==> config.mk <==
export PLATFORM = ihp-sg13g2
export DESIGN_NAME = vga_timing_gen
export DESIGN_NICKNAME = d
export VERILOG_FILES = /design/src/rtl/vga_timing_gen.sv
export SDC_FILE = /design/constraint.sdc
export NUM_CORES = 1
export LEC_CHECK = 0
export BUFFER_PORTS_ARGS = -buffer_cell sg13g2_buf_2
export CELL_PAD_IN_SITES_DETAIL_PLACEMENT = 2
export CELL_PAD_IN_SITES_GLOBAL_PLACEMENT = 2
export CORE_MARGIN = 17
export CORE_UTILIZATION = 37
export DETAILED_ROUTE_END_ITERATION = 8
export PLACE_DENSITY = 0.78
export SKIP_LAST_GASP = 1
export SLEW_MARGIN = 10
export SYNTH_ARGS = -nofsm -noshare
export SYNTH_HDL_FRONTEND = slang
export SYNTH_SLANG_ARGS = --single-unit
export TNS_END_PERCENT = 5
==> constraint.sdc <==
create_clock -name clk -period 1.3 [get_ports clk]
set_input_delay 0.195 -clock clk [delete_from_list [all_inputs] [get_ports clk]]
set_output_delay 0.195 -clock clk [all_outputs]
set_load 0.02 [all_outputs]
==> src/rtl/vga_timing_gen.sv <==
// Parametrised VGA raster generator: free-running h/v counters, sync decode and
// a one-stage registered output path fed by a valid/ready pixel stream.
module vga_timing_gen #(
    parameter int   COLOR_WIDTH = 4,
    parameter int   H_ACTIVE    = 640,
    parameter int   H_FP        = 16,
    parameter int   H_SYNC      = 96,
    parameter int   H_BP        = 48,
    parameter int   V_ACTIVE    = 480,
    parameter int   V_FP        = 10,
    parameter int   V_SYNC      = 2,
    parameter int   V_BP        = 33,
    parameter logic HS_POL      = 1'b0,
    parameter logic VS_POL      = 1'b0
) (
    input  logic                       clk,
    input  logic                       rst,
    input  logic                       en,
    input  logic [3*COLOR_WIDTH-1:0]   pix_data,
    input  logic                       pix_valid,
    output logic                       pix_ready,
    output logic                       HSync,
    output logic                       VSync,
    output logic [COLOR_WIDTH-1:0]     Red,
    output logic [COLOR_WIDTH-1:0]     Green,
    output logic [COLOR_WIDTH-1:0]     Blue,
    output logic                       active,
    output logic                       frame_start,
    output logic                       line_start,
    output logic                       underflow
);

    localparam int H_TOTAL = H_ACTIVE + H_FP + H_SYNC + H_BP;
    localparam int V_TOTAL = V_ACTIVE + V_FP + V_SYNC + V_BP;
    localparam int HW      = $clog2(H_TOTAL);
    localparam int VW      = $clog2(V_TOTAL);
    localparam int CW3     = 3 * COLOR_WIDTH;

    // Region boundaries; back porch >= 1 keeps every bound below TOTAL.
    localparam logic [HW-1:0] H_LAST   = HW'(H_TOTAL - 1);
    localparam logic [HW-1:0] H_ACT_L  = HW'(H_ACTIVE);
    localparam logic [HW-1:0] H_SYNC_S = HW'(H_ACTIVE + H_FP);
    localparam logic [HW-1:0] H_SYNC_E = HW'(H_ACTIVE + H_FP + H_SYNC);
    localparam logic [VW-1:0] V_LAST   = VW'(V_TOTAL - 1);
    localparam logic [VW-1:0] V_ACT_L  = VW'(V_ACTIVE);
    localparam logic [VW-1:0] V_SYNC_S = VW'(V_ACTIVE + V_FP);
    localparam logic [VW-1:0] V_SYNC_E = VW'(V_ACTIVE + V_FP + V_SYNC);

    logic [HW-1:0]  h_q, h_d;
    logic [VW-1:0]  v_q, v_d;
    logic           hsync_q, vsync_q, active_q, fs_q, ls_q, uf_q;
    logic [CW3-1:0] rgb_q;

    logic h_vis, v_vis, h_in_sync, v_in_sync;

    assign h_vis     = (h_q < H_ACT_L);
    assign v_vis     = (v_q < V_ACT_L);
    assign h_in_sync = (h_q >= H_SYNC_S) && (h_q < H_SYNC_E);
    assign v_in_sync = (v_q >= V_SYNC_S) && (v_q < V_SYNC_E);

    assign pix_ready = en & ~rst & h_vis & v_vis;

    always_comb begin
        h_d = h_q;
        v_d = v_q;
        if (!en) begin
            h_d = '0;
            v_d = '0;
        end else if (h_q == H_LAST) begin
            h_d = '0;
            v_d = (v_q == V_LAST) ? '0 : v_q + 1'b1;
        end else begin
            h_d = h_q + 1'b1;
        end
    end

    always_ff @(posedge clk) begin
        if (rst || !en) begin
            h_q      <= '0;
            v_q      <= '0;
            hsync_q  <= ~HS_POL;
            vsync_q  <= ~VS_POL;
            active_q <= 1'b0;
            fs_q     <= 1'b0;
            ls_q     <= 1'b0;
            uf_q     <= 1'b0;
            rgb_q    <= '0;
        end else begin
            h_q      <= h_d;
            v_q      <= v_d;
            hsync_q  <= h_in_sync ? HS_POL : ~HS_POL;
            vsync_q  <= v_in_sync ? VS_POL : ~VS_POL;
            active_q <= pix_ready;
            fs_q     <= (h_q == '0) && (v_q == '0);
            ls_q     <= (h_q == '0);
            // A starved visible slot shows black and is flagged; nothing is consumed.
            uf_q     <= pix_ready & ~pix_valid;
            rgb_q    <= (pix_ready && pix_valid) ? pix_data : '0;
        end
    end

    assign HSync       = hsync_q;
    assign VSync       = vsync_q;
    assign active      = active_q;
    assign frame_start = fs_q;
    assign line_start  = ls_q;
    assign underflow   = uf_q;
    assign Red         = rgb_q[CW3-1:2*COLOR_WIDTH];
    assign Green       = rgb_q[2*COLOR_WIDTH-1:COLOR_WIDTH];
    assign Blue        = rgb_q[COLOR_WIDTH-1:0];

endmodule
==> results of run 1 <==
-- power by group through the flow --
| stage | logic, mW | registers [mW] | clock network, mW |
|---|---|---|---|
| 6_report | 0.0811 | 1.60 | 0.516 |
| 3_5_place_dp | 0.0798 | 1.61 | 0 |
| 2_1_floorplan | 0.0318 | 1.62 | 0 |
| 4_1_cts | 0.0801 | 1.59 | 0.540 |
| 3_3_place_gp | 0.0778 | 1.61 | 0 |
| 5_1_grt | 0.0914 | 1.59 | 0.594 |
-- logic make-up after synthesis --
| family | share of synthesized area |
|---|---|
| compound gates | 0.04167 |
| buf+inv | 0.02083 |
| xor+xnor | 0.06667 |
| flops | 0.6107 |
| other cells | 0.002381 |
| simple gates | 0.2577 |
-- final cells by class --
class | count | area share
repair buffers | 48 | 0.1079
tie cells | 38 | 0.07160
clock inverters | 2 | 0.002826
clock buffers | 9 | 0.03391
flip-flops and latches | 38 | 0.4837
multi-input cells | 114 | 0.2916
inverters | 6 | 0.008479
-- flip-flops by register name, indices dropped and copies added, names as in the netlist --
register and cells:
frame_start 1, VSync 1, line_start 1, HSync 1, h_q 10, v_q 10, underflow 1, rgb_q 12
active 1
-- metal layers --
layer,track usage,vias up,part of all wire
Metal2,0.1412,562,0.51
Metal3,0.09209,19,0.47
Metal4,0,0,0.017
Metal5,0,-,0
Metal1,-,725,-
-- how the worst min path moves through the flow --
stage / startpoint / to / slack, ns / cells after the start
2_1_floorplan: pix_valid / underflow / 0.25 / 1
6_report: pix_valid / underflow / 0.09 / 2
5_1_grt: pix_valid / underflow / 0.07 / 2
3_5_place_dp: pix_valid / underflow / 0.32 / 2
4_1_cts: pix_valid / underflow / 0.08 / 2
3_3_place_gp: h_q[0] / h_q[0] / 0.31 / 1
-- per-stage QoR --
stage	cells	total power, mW	instance area, µm²	hold slack (ns)
2_1_floorplan	199	1.654	3317	0.2478
3_3_place_gp	244	1.691	3700	0.3057
3_5_place_dp	244	1.694	3700	0.3215
4_1_cts	255	2.215	3841	0.08033
5_1_grt	255	2.280	3852	0.06720
6_report	255	2.193	3852	0.09095
-- critical path, delay by kind of cell, from the launching register on --
| kind | cells | cell delay [ns] |
|---|---|---|
| AOI/OAI and AO/OA | 1 | 0.10 |
| DFF | 1 | 0.22 |
| and+or+nand+nor | 4 | 0.53 |
| buffers and inverters | 2 | 0.24 |
-- cell usage after synthesis, drive strengths merged --
master  instances
dfrbpq         38
a21oi           8
xnor2           9
buf             3
nor4            4
and2           17
nand3           6
nand4           4
nor2           21
xor2            5
tiehi           1
and4            3
inv             6
o21ai           6
and3            2
or2             2
or4             2
nor2b           3
nand2b          3
nor3           11
nand2           8
==> reports/metrics.csv, run 1 <==
metric,value,unit
cp_cell_sequence,"and4_2, nand4_1, buf_2, buf_2, nor3_2, a21oi_1, nor2b_1",
post-route-drc-count,0,
tns,0,ns
utilization,0.4910,
nNetsFinal,271,
ir_drop,4994,µV
dr.pass1.iters,4,
viasPerCell,5.122,
cts_tree,built,
mostFrequentLayoutCells,"tiehi (38), dfrbpq_1 (37), buf_2 (37)",
wl_metal3,2.790,mm
worstSetupEndpoint,v_q[3],
worst_ep_required_time,1.40,ns
drt_first_iter_violations,71,
crit_slowest_cell,and4_2,
io_pins,35,
cap_viol_max_count,0,
worst-path-max-fanout,7,
dieWidth,124.8,µm
postCtsSetupRepairBufs,0,
drv_slew,0,
hold_viol_final,0,
placementRows,23,
syn_to_final_growth,26.37,%
place_ws,0.02155,ns
nWellTaps,0,
worst_pin_slew,0.2380,ns
core_area,0.007845,mm²
grt_pass1_vias,1422,
die_y,124.8,µm
nFillCells,515,
drv_fanout,0,
cp-end-kind,flop,
multi_input_area,0.001123,mm²
pwr-share-comb,0.037,
fin_crit,1.208,ns
clk_latency,0.23,ns
p_int,1.881,mW
rr_worst_depth,7,
crit_top_cell,buf_2,
cellLeakagePower,256.8,nW
start_util,0.3885,
startpoint,h_q[2],
drive_gt1_frac,0.1961,
ys_types,25,
grt_use_total,0.05683,
drt-total-wl,5.919,mm
yosysWarnings,1,
seq_area_frac_synth,0.6107,
max_freq,0.8278,GHz
postCtsHoldBufs,0,
yosys.area.top_type,dfrbpq_1,
sw_frac_of_total,0.1422,
gp_congestion,0.4680,
h-tree-depth,3,
vias,1306,
clkPwrFrac,0.235,
syn_inst,162,
root_buffer,buf_4,
fin_skew,0.005420,ns
wire_per_inst,23.21,µm
avgSynthCellArea,18.82,µm²
metal4_length,98,µm
grt_max_degree,9,
reg2reg_slack,0.09,ns
pwr-share-seq,0.728,
antenna_found_initial,0,
fin_crit_sh,0.9292,
outcome,"finished, final reports clean",
ys_ff_latch,38,
slew_headroom,0.9051,
max_stage_delay,0.24,ns
final_common_cell,tiehi,
clockBufferDepth,2,
power_density,569.4,mW/mm²
path_class,reg -> reg,
rsz0062_at_grt,yes,
r2r-end,v_q[3],
cp.arrival,1.31,ns
grt-ovfl-total,0,
clk_pin_slew,0.04,ns
dieArea,0.01557,mm²
n_antenna_cell,0,
synth_area,0.003048,mm²
synth_top_area_frac,0.6107,
r2r_start,h_q[2],
final_antenna_net_count,0,
grt_first_pass_wirelength,9.381,mm
wl_metal2,3.030,mm
hpwl,4.794,mm
cts_made_buffers,9,
finalSetupViolations,0,
clkSinkCount,38,
ctsResizeCount,0,
p_sw,0.3118,mW
ff_latch_area,0.001863,mm²
synth_area_leaders,"dfrbpq_1 (61%), and2_1 (5.1%), nor2_1 (5.0%), xnor2_1 (4.3%), nor3_1 (3.0%)",
cp-start-kind,flop,
fin_ws,0.09204,ns
hold_class,in -> reg,
portBuffers,34,
No activity file was read; power rests on OpenSTA's default activity.
==> inputs of run 2 (changes only) <==
- clock period: 1.3 -> 1.33 ns (I/O delays scaled with it)
==> run 2 against run 1 <==
  * Combinational power down 3.6%
  * Critical path type unchanged
  * Via count up 0.84%
  * Sequential share of layout area about the same
  * Clock-buffer cell count unchanged
  * First-iteration DRC count down 13%
  * Cell count down 0.39%
  * Total power down 2.0%
  * Clock skew about the same
==> reports/metrics.csv, run 2 (same netlist as run 1, synthesis figures left out) <==
metric,value,unit,change
outcome,"finished, final reports clean",,unchanged
crit_slowest_cell,dfrbpq_1,,was and4_2
grt-ovfl-total,0,,unchanged
metal4_length,34,µm,was 98 µm
path_buf_inv,2,,unchanged
wl_metal3,2.785,mm,was 2.790 mm
die_y,124.8,µm,unchanged
cp.arrival,1.32,ns,was 1.31 ns
wl_metal2,3.206,mm,was 3.030 mm
hold_viol_final,0,,unchanged
dr.pass1.iters,4,,unchanged
reg_top3,"rgb_q (12), h_q (10), v_q (10)",,unchanged
io_pins,35,,unchanged
fin_skew,0.005632,ns,was 0.005420 ns
finalInstanceArea,0.003848,mm²,was 0.003852 mm²
final_antenna_net_count,0,,unchanged
vias,1317,,was 1306
tns,0,ns,unchanged
max_freq,0.8265,GHz,was 0.8278 GHz
hold_class,in -> reg,,unchanged
grt_first_pass_wirelength,9.482,mm,was 9.381 mm
viasPerCell,5.185,,was 5.122
antenna_found_initial,0,,unchanged
fin_crit_sh,0.9097,,was 0.9292
core_area,0.007845,mm²,unchanged
cellLeakagePower,259.1,nW,was 256.8 nW
path_class,reg -> reg,,unchanged
nWellTaps,0,,unchanged
grt_max_degree,9,,unchanged
drt_first_iter_violations,62,,was 71
max_stage_delay,0.24,ns,about the same
placementRows,23,,unchanged
worst_ep_required_time,1.44,ns,was 1.40 ns
worst-path-max-fanout,6,,was 7
drt-total-wl,6.025,mm,was 5.919 mm
ir_drop,4745,µV,was 4994 µV
largest-register,rgb_q,,unchanged
rsz0062_at_grt,no,,was yes
syn_to_final_growth,26.25,%,was 26.37%
cts_tree,built,,unchanged
portBuffers,34,,unchanged
clk_pin_slew,0.04,ns,about the same
cap_viol_max_count,0,,unchanged
clkSinkCount,38,,unchanged
timing.hold.ws,0.09869,ns,was 0.09095 ns
post-route-drc-count,0,,unchanged
grt_use_total,0.05618,,was 0.05683
root_buffer,buf_4,,unchanged
placed_area,0.003685,mm²,was 0.003700 mm²
dieWidth,124.8,µm,unchanged
finalSetupViolations,0,,unchanged
h-tree-depth,3,,unchanged
fin_crit,1.210,ns,was 1.208 ns
clk_latency,0.22,ns,was 0.23 ns
worst_pin_slew,0.2501,ns,was 0.2380 ns
slew_headroom,0.9002,,was 0.9051
cp_cell_sequence,"and4_2, nand4_1, buf_4, buf_1, nor3_1, xnor2_1, nor2_1",,"was and4_2, nand4_1, buf_2, buf_2, nor3_2, a21oi_1, nor2b_1"
mostFrequentLayoutCells,"dfrbpq_1 (38), tiehi (38), buf_2 (36)",,"was tiehi (38), dfrbpq_1 (37), buf_2 (37)"
cp-start-kind,flop,,unchanged
largest_reg_flops,12,,unchanged
grt_pass1_vias,1457,,was 1422
cp-end-kind,flop,,unchanged
n_antenna_cell,0,,unchanged
clockBufferDepth,2,,unchanged
path_delay_family,simple AND/OR/NAND/NOR gates,,unchanged
drv_fanout,0,,unchanged
cts_made_buffers,9,,unchanged
drive_gt1_frac,0.1929,,was 0.1961
hpwl,4.709,mm,was 4.794 mm
nNetsFinal,270,,was 271
gp_congestion,0.4650,,was 0.4680
drv_slew,0,,unchanged
nFillCells,507,,was 515
power_density,558.8,mW/mm²,was 569.4 mW/mm²
start_util,0.3885,,unchanged
wire_per_inst,23.72,µm,was 23.21 µm
dieArea,0.01557,mm²,unchanged
run 2: changes by cell type in the layout (fill, tap and decap cells not counted):
cell      delta
buf_1        -1
buf_2        -1
buf_4        +1
dfrbpq_1     +1
dfrbpq_2     -1
run 2: worst register-to-register path, stage by stage, from the launching register on:
cell      delay (ns)
dfrbpq_1        0.24
and4_2          0.20
nand4_1         0.12
buf_4           0.12
buf_1           0.10
nor3_1          0.14
xnor2_1         0.12
nor2_1          0.05
run 2: final timing paths:
kind / from / to / slack (ns) / cells after the start
max reg2reg: h_q[0] / v_q[7] / 0.12 / 7
min reg2reg: v_q[8] / v_q[8] / 0.34 / 2
min: pix_valid / underflow / 0.1 / 2
max: h_q[0] / v_q[7] / 0.12 / 7
run 2: area by class of cell:
cell class	count	area (µm²)	area share
Timing Repair Buffer	47	413.7	0.1075
Clock buffer	9	130.6	0.03395
Clock inverter	2	10.89	0.002829
Tie cell	38	275.8	0.07166
Multi-Input combinational cell	114	1123	0.2918
Inverter	6	32.66	0.008487
Sequential cell	38	1862	0.4837
run 2: metal layers:
metal,up-vias,global-route usage,share of wire
Metal4,0,0,0.0056
Metal2,588,0.1409,0.53
Metal1,723,-,-
Metal3,6,0.09004,0.46
Metal5,-,0,0
run 2: timing repair:
| item | CTS | global route |
|---|---|---|
| setup buffers | 0 | 1 |
| setup endpoints to repair | 0 | 15 |
| hold buffers | 0 | 0 |
| resized for setup | 0 | 1 |
run 2: stage by stage:
stage / setup WS (ns) / total power, mW / util / std cells
final: 0.1201 / 2.150 / 0.4905 / 254
after global routing: 0.03419 / 2.222 / 0.4905 / 254
after CTS: 0.01168 / 2.173 / 0.4877 / 253
after detailed placement: 0.03298 / 1.655 / 0.4697 / 242
after global placement: 0.1190 / 1.653 / 0.4697 / 242
after floorplan: 0.1628 / 1.617 / - / 199
run 2: where the power goes:
| group | internal [mW] | switching, mW | total (mW) |
|---|---|---|---|
| Clock | 0.252 | 0.260 | 0.513 |
| Combinational | 0.0308 | 0.0473 | 0.0782 |
| Sequential | 1.55 | 0.00500 | 1.56 |
| Total | 1.84 | 0.313 | 2.15 |
==> inputs of run 3 (changes only) <==
- BUFFER_PORTS_ARGS: -buffer_cell sg13g2_buf_2 -> not set
- CORE_ASPECT_RATIO: not set -> 0.6
- CORE_UTILIZATION: 37 -> 41
- DONT_BUFFER_PORTS: not set -> 1
- PLACE_DENSITY: 0.78 -> 0.77
==> run 3 against run 2 <==
  * Routed wire length rose by 0.66%
  * Clock-buffer cell count did not move
  * Design area fell by 6.7%
  * Critical path depth did not move
  * Non-clock buffer count fell by 30
  * Global-route usage rose by 0.69 points
  * Die area fell by 5.9%
  * Worst setup slack got worse by 0.069 ns
  * Total power fell by 1.1%
  * Sequential share of layout area rose by 3.5 points
  * Sequential power barely moved
  * Flip-flop and latch count did not move
  * Critical endpoint is now v_q[9]
==> reports/metrics.csv, run 3 (same netlist as run 1, synthesis figures left out) <==
metric,value,unit,change
dieWidth,145.3,µm,was 124.8 µm
placementRows,17,,was 23
fin_crit_sh,0.9618,,was 0.9097
crit_slowest_cell,and4_2,,was dfrbpq_1
cap_viol_max_count,0,,unchanged
hpwl,4.882,mm,was 4.709 mm
cts_tree,built,,unchanged
portBuffers,0,,was 34
drt_first_iter_violations,78,,was 62
drive_gt1_frac,0.07143,,was 0.1929
tns,0,ns,unchanged
largest_reg_flops,12,,unchanged
max_stage_delay,0.24,ns,about the same
cellLeakagePower,230.3,nW,was 259.1 nW
worst_pin_slew,0.2365,ns,was 0.2501 ns
io_pins,35,,unchanged
clkSinkCount,38,,unchanged
clk_latency,0.24,ns,was 0.22 ns
core_area,0.007125,mm²,was 0.007845 mm²
nNetsFinal,240,,was 270
reg_top3,"rgb_q (12), h_q (10), v_q (10)",,unchanged
fin_skew,0.008347,ns,was 0.005632 ns
cts_made_buffers,9,,unchanged
ir_drop,4888,µV,was 4745 µV
drv_fanout,0,,unchanged
path_class,reg -> reg,,unchanged
grt_pass1_vias,1335,,was 1457
vias,1212,,was 1317
final_antenna_net_count,0,,unchanged
cp-end-kind,flop,,unchanged
clk_pin_slew,0.04,ns,about the same
path_delay_family,simple AND/OR/NAND/NOR gates,,unchanged
grt_use_total,0.06303,,was 0.05618
die_y,100.8,µm,was 124.8 µm
cp.arrival,1.38,ns,was 1.32 ns
grt_max_degree,9,,unchanged
fin_crit,1.279,ns,was 1.210 ns
grt-ovfl-total,0,,unchanged
final_common_cell,tiehi,,
drt-total-wl,6.065,mm,was 6.025 mm
cp_cell_sequence,"and4_2, nand4_1, buf_4, buf_1, nor3_2, a21oi_1, a21oi_1",,"was and4_2, nand4_1, buf_4, buf_1, nor3_1, xnor2_1, nor2_1"
nWellTaps,0,,unchanged
crit_top_cell,a21oi_1,,
post-route-drc-count,0,,unchanged
wire_per_inst,27.08,µm,was 23.72 µm
cp-start-kind,flop,,unchanged
worst-path-max-fanout,8,,was 6
finalSetupViolations,0,,unchanged
outcome,"finished, final reports clean",,unchanged
dr.pass1.iters,4,,unchanged
clockBufferDepth,2,,unchanged
path_buf_inv,2,,unchanged
mostFrequentLayoutCells,"tiehi (38), dfrbpq_1 (37), nor2_1 (21)",,"was dfrbpq_1 (38), tiehi (38), buf_2 (36)"
hold_viol_final,0,,unchanged
finalPower,2.128,mW,was 2.150 mW
start_util,0.4278,,was 0.3885
max_freq,0.7818,GHz,was 0.8265 GHz
n_antenna_cell,0,,unchanged
root_buffer,buf_4,,unchanged
largest-register,rgb_q,,unchanged
h-tree-depth,3,,unchanged
worst_ep_required_time,1.43,ns,was 1.44 ns
dieArea,0.01465,mm²,was 0.01557 mm²
slew_headroom,0.9057,,was 0.9002
power_density,592.8,mW/mm²,was 558.8 mW/mm²
grt_first_pass_wirelength,9.619,mm,was 9.482 mm
viasPerCell,5.411,,was 5.185
drv_slew,0,,unchanged
rsz0062_at_grt,yes,,was no
hold_class,in -> reg,,unchanged
gp_congestion,0.4668,,was 0.4650
syn_to_final_growth,17.74,%,was 26.25%
antenna_found_initial,0,,unchanged
## run 3: changes by cell type in the layout (fill, tap and decap cells not counted)
cell | before | now
nor3_2 | 2 | 1
buf_2 | 36 | 1
nor4_1 | 4 | 3
dfrbpq_2 | 0 | 1
buf_1 | 10 | 13
buf_4 | 10 | 11
dfrbpq_1 | 38 | 37
nor3_1 | 9 | 10
dlygate4sd3_1 | 0 | 1
nor4_2 | 0 | 1
## run 3: worst paths after layout
path	start	to	slack (ns)	depth (start not counted)
max	h_q[1]	v_q[9]	0.05	7
min	pix_data[11]	rgb_q[11]	0.05	1
min reg2reg	h_q[0]	h_q[0]	0.30	1
max reg2reg	h_q[1]	v_q[9]	0.05	7
## run 3: layer usage
metal,share of wire,routed length (µm),vias to the layer above,track usage
Metal5,0.0040,24,-,0
Metal4,0.0059,36,2,0
Metal3,0.43,2620,8,0.09429
Metal2,0.56,3383,536,0.1708
Metal1,-,-,666,-
## run 3: cell type report
cell class                      instances  area [µm²]
Fill cell                             446        3536
Inverter                                6       32.66
Tie cell                               38       275.8
Clock inverter                          2       10.89
Clock buffer                            9       130.6
Sequential cell                        38        1863
Multi-Input combinational cell        114        1127
Timing Repair Buffer                   17       148.8
## run 3: where the power goes
part           internal, mW  switching (mW)
logic                0.0132          0.0321
clock network         0.252           0.259
registers              1.56          0.0151
total                  1.82           0.307
## run 3: worst register-to-register path, delay by kind of cell (launching register included)
family          cells  stage delay, ns
simple gates        3            0.51
buf+inv             2            0.24
flops               1            0.23
compound gates      2            0.17
## run 3: through the flow
step / setup slack (ns) / area (µm²) / utilization / hold WS [ns] / std cells
final: 0.05085 / 3589 / 0.5037 / 0.05034 / 224
after global placement: 0.1071 / 3373 / 0.4734 / 0.2571 / 208
after detailed placement: -0.01150 / 3373 / 0.4734 / 0.2590 / 208
after floorplan: 0.1628 / 3317 / - / 0.2523 / 199
after CTS: -0.02212 / 3525 / 0.4948 / 0.01438 / 219
after global routing: -0.03990 / 3589 / 0.5037 / 0.01808 / 224
## run 3: repair_timing
| action | CTS | global route |
|---|---|---|
| hold buffers | 0 | 1 |
| endpoints found under the hold margin | 0 | 1 |
| setup endpoints to repair | 2 | 18 |
| setup buffers | 0 | 4 |
| resized for setup | 1 | 4 |
